<file path="config.mk">
export PLATFORM = ihp-sg13g2
export DESIGN_NAME = alu
export DESIGN_NICKNAME = d
export VERILOG_FILES = /design/src/rtl/alu.sv
export SDC_FILE = /design/constraint.sdc
export NUM_CORES = 1
export LEC_CHECK = 0
export ABC_AREA = 1
export BUFFER_PORTS_ARGS = -buffer_cell sg13g2_buf_2
export CORE_AREA = 35 35 99 108
export DETAILED_ROUTE_END_ITERATION = 6
export DIE_AREA = 0 0 134 143
export PLACE_DENSITY = 0.77
export RECOVER_POWER = 100
export SLEW_MARGIN = 40
export SYNTH_ARGS = -nofsm -noshare
export SYNTH_HDL_FRONTEND = slang
export SYNTH_SLANG_ARGS = --single-unit
</file>
<file path="constraint.sdc">
create_clock -name clk -period 2.4 [get_ports clk]
set_input_delay 0.6 -clock clk [delete_from_list [all_inputs] [get_ports clk]]
set_output_delay 0.6 -clock clk [all_outputs]
set_load 0.02 [all_outputs]
</file>
<file path="src/rtl/alu.sv">
// Registered 8-bit ALU: one operation sampled per clock, result and flags valid after the edge.
// Optional macro ALU_EXT_FLAGS_EN adds registered Negative and Overflow outputs.
module alu #(
   parameter int DATA_W = 8
) (
   input  logic              clk,
   input  logic              reset,
   input  logic [DATA_W-1:0] A,
   input  logic [DATA_W-1:0] B,
   input  logic [2:0]        ALU_Code,
   output logic [DATA_W-1:0] ALU_Out,
   output logic              Carry,
`ifdef ALU_EXT_FLAGS_EN
   output logic              Negative,
   output logic              Overflow,
`endif
   output logic              isZero
);

   typedef enum logic [2:0] {
      OP_ADD = 3'b000,
      OP_SUB = 3'b001,
      OP_AND = 3'b010,
      OP_OR  = 3'b011,
      OP_XOR = 3'b100,
      OP_NOT = 3'b101,
      OP_SHL = 3'b110,
      OP_SHR = 3'b111
   } op_e;

   localparam int MSB = DATA_W - 1;

   op_e               op;
   logic [DATA_W:0]   sum_w;
   logic [DATA_W:0]   diff_w;
   logic [DATA_W-1:0] res_d;
   logic              carry_d;
   logic              zero_d;
   logic [DATA_W-1:0] res_q;
   logic              carry_q;
   logic              zero_q;

   assign op = op_e'(ALU_Code);

   // Extra top bit of the widened sum/difference is carry-out resp. borrow.
   assign sum_w  = {1'b0, A} + {1'b0, B};
   assign diff_w = {1'b0, A} - {1'b0, B};

   always_comb begin
      res_d   = '0;
      carry_d = 1'b0;
      case (op)
         OP_ADD: {carry_d, res_d} = sum_w;
         OP_SUB: {carry_d, res_d} = diff_w;
         OP_AND: res_d = A & B;
         OP_OR:  res_d = A | B;
         OP_XOR: res_d = A ^ B;
         OP_NOT: res_d = ~A;
         OP_SHL: begin
            res_d   = {A[MSB-1:0], 1'b0};
            carry_d = A[MSB];
         end
         OP_SHR: begin
            res_d   = {1'b0, A[MSB:1]};
            carry_d = A[0];
         end
         default: begin
            res_d   = '0;
            carry_d = 1'b0;
         end
      endcase
   end

   assign zero_d = (res_d == '0);

`ifdef ALU_EXT_FLAGS_EN
   logic neg_d, ovf_d, neg_q, ovf_q;

   // Signed overflow: operands that agree in sign (ADD) or differ (SUB) yet the result sign flips.
   always_comb begin
      ovf_d = 1'b0;
      case (op)
         OP_ADD:  ovf_d = (A[MSB] == B[MSB]) && (sum_w[MSB]  != A[MSB]);
         OP_SUB:  ovf_d = (A[MSB] != B[MSB]) && (diff_w[MSB] != A[MSB]);
         default: ovf_d = 1'b0;
      endcase
   end

   assign neg_d = res_d[MSB];

   always_ff @(posedge clk) begin
      if (reset) begin
         neg_q <= 1'b0;
         ovf_q <= 1'b0;
      end else begin
         neg_q <= neg_d;
         ovf_q <= ovf_d;
      end
   end

   assign Negative = neg_q;
   assign Overflow = ovf_q;
`endif

   always_ff @(posedge clk) begin
      if (reset) begin
         res_q   <= '0;
         carry_q <= 1'b0;
         zero_q  <= 1'b1;
      end else begin
         res_q   <= res_d;
         carry_q <= carry_d;
         zero_q  <= zero_d;
      end
   end

   assign ALU_Out = res_q;
   assign Carry   = carry_q;
   assign isZero  = zero_q;

endmodule

</file>
==> results of run 1 <==
==> stage by stage <==
stage	util, %	power (mW)	cell area, um^2	hold WS (ns)	setup WS (ns)
detailed placement	61.45	0.4069	2669	0.7830	0.4607
CTS	62.07	0.4602	2696	0.6147	0.6265
floorplan	-	0.3521	2397	0.6527	0.7511
global route	60.94	0.4772	2647	0.6065	0.2942
finish	60.94	0.4528	2647	0.6165	0.4519
global placement	61.45	0.4045	2669	0.7874	0.4840
==> final cells by class <==
type                            count  area, um^2
Clock buffer                        3       27.22
Fill cell                         300        1696
Inverter                           38       217.7
Multi-Input combinational cell    169        1589
Sequential cell                    10       489.9
Tie cell                           10       72.58
Timing Repair Buffer               30       250.4
==> path summary, 6_finish.rpt <==
check                   start               endpoint  slack (ns)
setup / recovery  ALU_Code[0]      isZero$_SDFF_PP1_        0.45
hold / removal          reset  ALU_Out[1]$_SDFF_PP0_        0.62
==> worst max-delay path, stage by stage <==
cell and delay (ns):
buf_2 0.10, inv_1 0.12, nor3_1 0.54, nand3_1 0.19, o21ai_1 0.06, inv_1 0.05, nand3_1 0.05, nor2_1 0.03
nand2_1 0.05, nor2b_1 0.04, nand2_1 0.04, nor3_2 0.04, nand2_2 0.04, nand2_2 0.03
==> cells in the final DEF (no fill, tap or decap), drive strengths merged <==
cell | netlist | layout
nor2b | 4 | 4
nor2 | 35 | 35
nand4 | 2 | 2
nand2 | 49 | 49
tiehi | 1 | 10
xnor2 | 4 | 4
nand2b | 7 | 7
nand3 | 18 | 18
nor3 | 7 | 7
nor4 | 2 | 2
o21ai | 15 | 15
and3 | 1 | 1
dfrbpq | 10 | 10
a22oi | 9 | 9
xor2 | 1 | 1
a221oi | 3 | 3
buf | 0 | 33
inv | 38 | 38
a21oi | 9 | 9
and2 | 3 | 3
==> flip-flops by register name, summed over array words and instances, names as in the netlist <==
signal and flops:
Carry 1, ALU_Out 8, isZero 1
==> cells by family (layout without fill, tap and decap cells) <==
group           after synthesis  in the layout  share of synthesized area, %
simple gates                128            128                         50.75
buf+inv                      38             71                         9.418
xor+xnor                      5              5                         3.113
flops                        10             10                         21.01
compound gates               36             36                         15.40
other cells                   1             10                        0.3113
==> cells in the mapped netlist, drive strengths merged <==
library cell  instances  area [um^2]
a21oi                 9        81.65
a221oi                3        43.55
a22oi                 9        97.64
and2                  3        27.22
and3                  1        12.70
dfrbpq               10        489.9
inv                  38        219.5
nand2                49        457.2
nand2b                7        63.50
nand3                18        163.3
nand4                 2        21.77
nor2                 35        275.8
nor2b                 4        39.92
nor3                  7        99.79
nor4                  2        21.77
o21ai                15        136.1
tiehi                 1        7.258
xnor2                 4        58.06
xor2                  1        14.52
==> where the power goes <==
group,internal [mW],switching (mW),total [mW]
registers,0.241,0.00175,0.243
clock network,0.0247,0.0297,0.0546
logic,0.0547,0.101,0.156
==> per-layer routing <==
layer | up-vias | global-route usage (%) | share of wire (%)
Metal1 | 792 | - | -
Metal2 | 601 | 8.997 | 52
Metal3 | 28 | 5.722 | 45
Metal4 | 0 | 0 | 2.8
Metal5 | - | 0 | 0
==> impl_metrics.csv, run 1 <==
group,metric,value,unit
outcome,status,"finished, final reports clean",
pwr,p_per_area,171.1,nW/um^2
cts,cts-root-buf,"buf_2",
routing,wl_per_cell,20.42,um
critical_path,crit_required,2.45,ns
die,die_h,143,um
routing,drt_iter0_drc,90,
sta,finalSetupViolCount,0,
routing,dr.pass1.iters,4,
sta,min_period,1.948,ns
routing,vias,1421,
placement,place.gp.congestion,0.5081,
synthesis,synth_warnings,1,
routing,vias_per_cell,5.465,
critical_path,cp-end-kind,"flop",
sta,drv_slew,0,
sta,rsz0062_at_grt,"no",
global_route,grt_first_pass_wirelength,7934,um
placement,hpwl,4563,um
cts,clockBufferDepth,2,
cts,clk_pin_slew,0.05,ns
sta,worstMarginPinSlew,0.6735,ns
synthesis,ys_types,25,
pwr,ir_drop,0.001073,V
critical_path,cp.arrival,1.99,ns
global_route,grt_overflow_total,0,
routing,drc,0,
critical_path,critPathLaunchType,"input pin",
cts,cts_resized,0,
die,coreArea,4344,um^2
global_route,grt_antenna_before_repair,0,
routing,drt-metal2-wl,2783,um
synthesis,syn_avg_cell_area,10.69,um^2
sta,min_period_over_period,81.17,%
routing,ant_nets,0,
synthesis,netlist_area,2332,um^2
die,num_io_pins,31,
pwr,leakagePower,107.1,nW
sta,fin_tns_setup,0,ns
synthesis,yosysSeqAreaShare,21.01,%
synthesis,netlist_instances,218,
global_route,grt_pass1_vias,1341,
cts,tritoncts,"done",
die,die_w,134,um
placement,portBuffers,30,
layout,fin_cells,260,
global_route,grt_util_all_layers,3.587,%
cts,cts_max_level,1,
global_route,grt_max_degree,9,
cts,clock_sinks,10,
die,dieArea,19160,um^2
layout,synthToLayoutAreaGrowth,13.54,%
layout,nNetsFinal,283,
routing,wl_metal4,149,um
cts,cts_setup_buffers,0,
routing,wirelength,5309,um
die,tap_cells,0,
min_path,holdPathStages,2,
sta,max_freq,513.3,MHz
placement,placedCellCount,257,
layout,diodes,0,
sta,relSlewSlack,73.14,%
critical_path,crit_fanout,8,
die,core.rowCount,18,
synthesis,ys_seq_elements,10,
routing,dr_wl_metal3,2376,um
cts,cts_hold_buf,0,
critical_path,path_class,"in2reg",
sta,drv_fanout,0,
sta,hold_viol_final,0,
die,initial_core_util,53.68,%
layout,drive_gt1_share,22.69,%
job,cap_violations,0,
cts,cts_buffers,3,
min_path,hold_path_class,"in2reg",
(Power assumes the default switching activity.)
==> run 2, diff against run 1 <==
- clock period: 2.4 -> 2 ns (I/O delays scaled with it)
==> run 2 against run 1 <==
Against the previous run: combinational power is 20% higher; global-route usage hardly changed; via count is 2.2% lower; worst hold slack worse by 0.10 ns; clock power is 21% higher; final cell count is 0.38% higher; setup slack worse by 0.29 ns; routed wire length is 1.8% lower; die area stayed put; non-clock buffer count is 1 higher; sequential share of layout area is 0.11 points lower; core utilization is 0.38 points higher; largest power group unchanged.
==> impl_metrics.csv, run 2 (synthesized netlist as in run 1, its figures left out) <==
group,metric,value,unit
min_path,hold_path_class,"in2reg",
layout,nNetsFinal,284,
sta,drv_slew,0,
cts,clock_sinks,10,
routing,wl_per_cell,19.98,um
critical_path,critPathSlowestCell,"nor3_1",
layout,diodes,0,
sta,hold_viol_final,0,
cts,clk_pin_slew,0.05,ns
cts,clockBufferDepth,2,
job,cap_violations,0,
global_route,top_usage_layer,"Metal2",
sta,fin_tns_setup,0,ns
critical_path,crit_chain,"buf_1 > inv_2 > nor3_1 > a221oi_1 > nor2b_1 > o21ai_1 > nor2b_1 > nor2b_1 > nand2_1 > nor3_2 > nand2_2 > nand2_2",
global_route,grtUsagemetal3,5.907,%
global_route,grt_antenna_before_repair,0,
layout,nFillCells,293,
critical_path,critical_path.endpoint,"isZero$_SDFF_PP1_",
layout,multi_input_area,1597,um^2
sta,rsz0062_at_grt,"no",
die,core.rowCount,18,
critical_path,critPathLaunchType,"input pin",
layout,fin_cells,261,
critical_path,cp_common_cell,"nor2b_1",
critical_path,crit_required,2.05,ns
critical_path,crit_fanout,8,
sta,finalSetupViolCount,0,
layout,largest_register_ffs,8,
layout,drive_gt1_share,23.75,%
global_route,grt_max_degree,9,
routing,drc,0,
global_route,grt_pass1_vias,1361,
layout,final_cell_mix,"33 x inv_1, 29 x nor2_1, 26 x nand2_2",
sta,min_period_over_period,91.77,%
critical_path,path_class,"in2reg",
critical_path,cp-end-kind,"flop",
critical_path,max_stage_delay,0.44,ns
sta,drv_fanout,0,
die,die_w,134,um
pwr,p_per_area,204.1,nW/um^2
sta,relSlewSlack,78.51,%
placement,hpwl,4516,um
cts,cts_setup_buffers,0,
routing,ant_nets,0,
die,num_io_pins,31,
global_route,metal4_usage,0,%
cts,cts_resized,0,
cts,cts-root-buf,"buf_2",
sta,min_period,1.835,ns
cts,cts_hold_buf,0,
global_route,grt_overflow_total,0,
die,die_h,143,um
die,initial_core_util,53.68,%
outcome,status,"finished, final reports clean",
routing,vias_per_cell,5.326,
critical_path,critical-path-top-delay-family,"simple AND/OR/NAND/NOR gates",
layout,synthToLayoutAreaGrowth,14.24,%
critical_path,cp.buffers_inverters,2,
die,dieArea,19160,um^2
layout,final_common_cell,"inv_1",
cts,cts_max_level,1,
global_route,grt_util_metal2,8.925,%
layout,seq_area,489.9,um^2
routing,drt_iter0_drc,91,
routing,dr.pass1.iters,4,
pwr,ir_drop,0.001128,V
sta,worstMarginPinSlew,0.5388,ns
placement,portBuffers,30,
critical_path,cp.depth,12,
sta,max_freq,544.8,MHz
cts,cts_buffers,3,
critical_path,cp.arrival,1.88,ns
placement,placedCellCount,258,
pwr,leakagePower,107.9,nW
routing,wirelength,5216,um
placement,place.gp.congestion,0.5082,
critical_path,critPathLaunch,"ALU_Code[0]",
die,coreArea,4344,um^2
die,tap_cells,0,
routing,vias,1390,
global_route,grt_util_all_layers,3.624,%
global_route,grt_first_pass_wirelength,8035,um
cts,tritoncts,"done",
run 2: changes by cell type in the layout (fill, tap and decap cells not counted):
cell | previous run | this run
nor2_2 | 4 | 6
buf_1 | 12 | 13
inv_1 | 34 | 33
inv_2 | 3 | 4
nor2_1 | 31 | 29
run 2: routing by layer:
layer | up-vias | routed length (um)
Metal5 | - | 0
Metal4 | 0 | 43
Metal3 | 16 | 2398
Metal2 | 583 | 2774
Metal1 | 791 | -
run 2: cell type report:
type	instances	share of cell area [%]
multi-input cells	169	59.95
flip-flops and latches	10	18.39
clock buffers	3	1.022
repair buffers	31	9.673
tie cells	10	2.725
inverters	38	8.242
run 2: stage by stage:
step | power [mW] | cell area, um^2 | setup WS, ns | hold slack, ns | utilization (%)
finish | 0.5437 | 2664 | 0.1645 | 0.5147 | 61.32
detailed placement | 0.4878 | 2676 | 0.1675 | 0.6810 | 61.61
floorplan | 0.4226 | 2397 | 0.4511 | 0.5527 | -
global placement | 0.4858 | 2676 | 0.1779 | 0.6873 | 61.61
global route | 0.5734 | 2664 | 0.09226 | 0.5074 | 61.32
CTS | 0.5520 | 2703 | 0.3296 | 0.5125 | 62.24
run 2: worst min-delay path by stage:
stage | startpoint | slack [ns] | end | cells after the start
floorplan | reset | 0.55 | ALU_Out[1]$_SDFF_PP0_ | 1
global placement | reset | 0.69 | ALU_Out[1]$_SDFF_PP0_ | 2
detailed placement | reset | 0.68 | ALU_Out[1]$_SDFF_PP0_ | 2
CTS | reset | 0.51 | ALU_Out[1]$_SDFF_PP0_ | 2
global route | reset | 0.51 | ALU_Out[1]$_SDFF_PP0_ | 2
finish | reset | 0.51 | ALU_Out[1]$_SDFF_PP0_ | 2
run 2: power by group:
group | total, mW | internal [mW] | switching (mW)
combinational | 0.187 | 0.0659 | 0.121
clock | 0.0658 | 0.0297 | 0.0361
sequential | 0.291 | 0.289 | 0.00195
total | 0.544 | 0.385 | 0.159
==> run 3, diff against run 2 <==
- CORE_AREA: 35 35 99 108 -> 35 35 101 110
- DIE_AREA: 0 0 134 143 -> 0 0 136 145
- PLACE_DENSITY: 0.77 -> 0.76
- clock period: 2 -> 1.5 ns (I/O delays scaled with it)
==> run 3 against run 2 <==
Against the previous run: flip-flop and latch count is the same; first-iteration DRC count increased by 8.8%; global-route usage grew 0.31 points; total power is 54% higher; routed wire length is 18% higher; final cell count grew 28%; clock power rose by 90%.
==> impl_metrics.csv, run 3 (synthesized netlist as in run 1, its figures left out) <==
group,metric,value,unit
outcome,status,"finished, final reports clean",
placement,portBuffers,30,
critical_path,crit_required,1.55,ns
routing,vias,1733,
routing,vias_per_cell,5.189,
die,die_w,136,um
job,cap_violations,0,
layout,nFillCells,269,
sta,hold_viol_final,0,
cts,tritoncts,"done",
placement,hpwl,5210,um
layout,final_core_util,70.42,%
cts,clk_pin_slew,0.04,ns
die,coreArea,4723,um^2
die,tap_cells,0,
sta,finalSetupViolCount,0,
layout,fin_cells,334,
placement,place.gp.congestion,0.5147,
critical_path,critPathLaunchType,"input pin",
critical_path,cp.arrival,1.55,ns
die,core.rowCount,19,
cts,cts-root-buf,"buf_4",
routing,ant_nets,0,
global_route,grt_first_pass_wirelength,9244,um
min_path,hold_path_class,"in2reg",
die,dieArea,19720,um^2
routing,dr_wl_metal3,2775,um
cts,cts_hold_buf,0,
cts,cts_max_level,1,
cts,clock_sinks,10,
pwr,leakagePower,102.9,nW
sta,fin_tns_setup,0,ns
routing,drt_iter0_drc,99,
layout,nNetsFinal,357,
routing,wl_metal4,223,um
sta,worstMarginPinSlew,0.2418,ns
layout,drive_gt1_share,23.65,%
placement,placedCellCount,321,
critical_path,path_class,"in2reg",
critical_path,cp-end-kind,"flop",
sta,min_period,1.498,ns
layout,final_cell_mix,"81 x buf_1, 32 x inv_1, 30 x nand2_2",
die,die_h,145,um
sta,drv_fanout,0,
cts,clockBufferDepth,2,
layout,largest_register_ffs,8,
global_route,grt_antenna_before_repair,0,
layout,synthToLayoutAreaGrowth,42.65,%
sta,min_period_over_period,99.88,%
global_route,grt_overflow_total,0,
routing,wl_per_cell,18.38,um
layout,diodes,0,
layout,final_common_cell,"buf_1",
sta,rsz0062_at_grt,"yes",
global_route,grt_util_all_layers,3.933,%
routing,dr.pass1.iters,4,
sta,drv_slew,0,
die,num_io_pins,31,
routing,drt-metal2-wl,3141,um
global_route,grt_pass1_vias,1649,
routing,wirelength,6140,um
die,initial_core_util,49.37,%
sta,max_freq,667.5,MHz
routing,drc,0,
global_route,grt_max_degree,9,
pwr,ir_drop,0.001105,V
pwr,p_per_area,251.7,nW/um^2
cts,cts_buffers,3,
critical_path,crit_fanout,3,
sta,relSlewSlack,90.36,%
==> run 3: cell count changes in the layout (fill, tap and decap cells not counted), moves of 3 or more <==
cell / delta
buf_4: +3
nor2_2: +3
nor2_1: -3
nand2_2: +4
nand2_1: -4
buf_1: +68
==> run 3: routing by layer <==
metal | vias up | global-route usage, % | share of wire [%]
Metal5 | - | 0 | 0
Metal4 | 0 | 0 | 3.6
Metal3 | 40 | 6.679 | 45
Metal2 | 753 | 9.253 | 51
Metal1 | 940 | - | -
==> run 3: worst paths after layout <==
path	depth (start not counted)	endpoint	from
max	16	isZero$_SDFF_PP1_	A[1]
min	2	ALU_Out[1]$_SDFF_PP0_	reset
==> run 3: final cells by class <==
type	count	area (um^2)	area share (%)
Sequential cell	10	489.9	14.73
Clock buffer	3	43.55	1.309
Tie cell	10	72.58	2.182
Multi-Input combinational cell	169	1651	49.65
Timing Repair Buffer	104	847.3	25.48
Inverter	38	221.4	6.656
==> run 3: worst max-delay path, stage by stage <==
cell and delay [ns]:
buf_16 0.06, nor2_2 0.07, buf_1 0.08, o21ai_1 0.09, nand2_2 0.05, buf_1 0.08, nand3_1 0.07, nand3_1 0.06
nand4_1 0.09, nor2b_1 0.10, nand2_1 0.09, nor2b_1 0.07, nand2_1 0.07, nor3_2 0.11, nand2_2 0.06, nand2_2 0.03
==> run 3: per-stage QoR <==
step | total power [mW] | instance area [um^2] | setup WS, ns | hold WS (ns)
finish | 0.8370 | 3326 | 0.001771 | 0.3947
global route | 0.8827 | 3326 | -0.1232 | 0.3988
CTS | 0.8219 | 3210 | 0.0005955 | 0.3870
detailed placement | 0.6953 | 3141 | -0.1700 | 0.5611
global placement | 0.6892 | 3141 | -0.1335 | 0.5599
floorplan | 0.5634 | 2397 | 0.07610 | 0.4277
==> run 3: power by group <==
part           internal, mW  total, mW  switching [mW]
sequential            0.387      0.389         0.00276
clock                0.0732      0.125          0.0515
combinational         0.137      0.323           0.186
==> run 3: timing repair <==
item,in CTS,in global routing
setup buffers,2,8
endpoints found under the setup margin,1,4
pin swaps,2,9
gates resized for setup,1,10
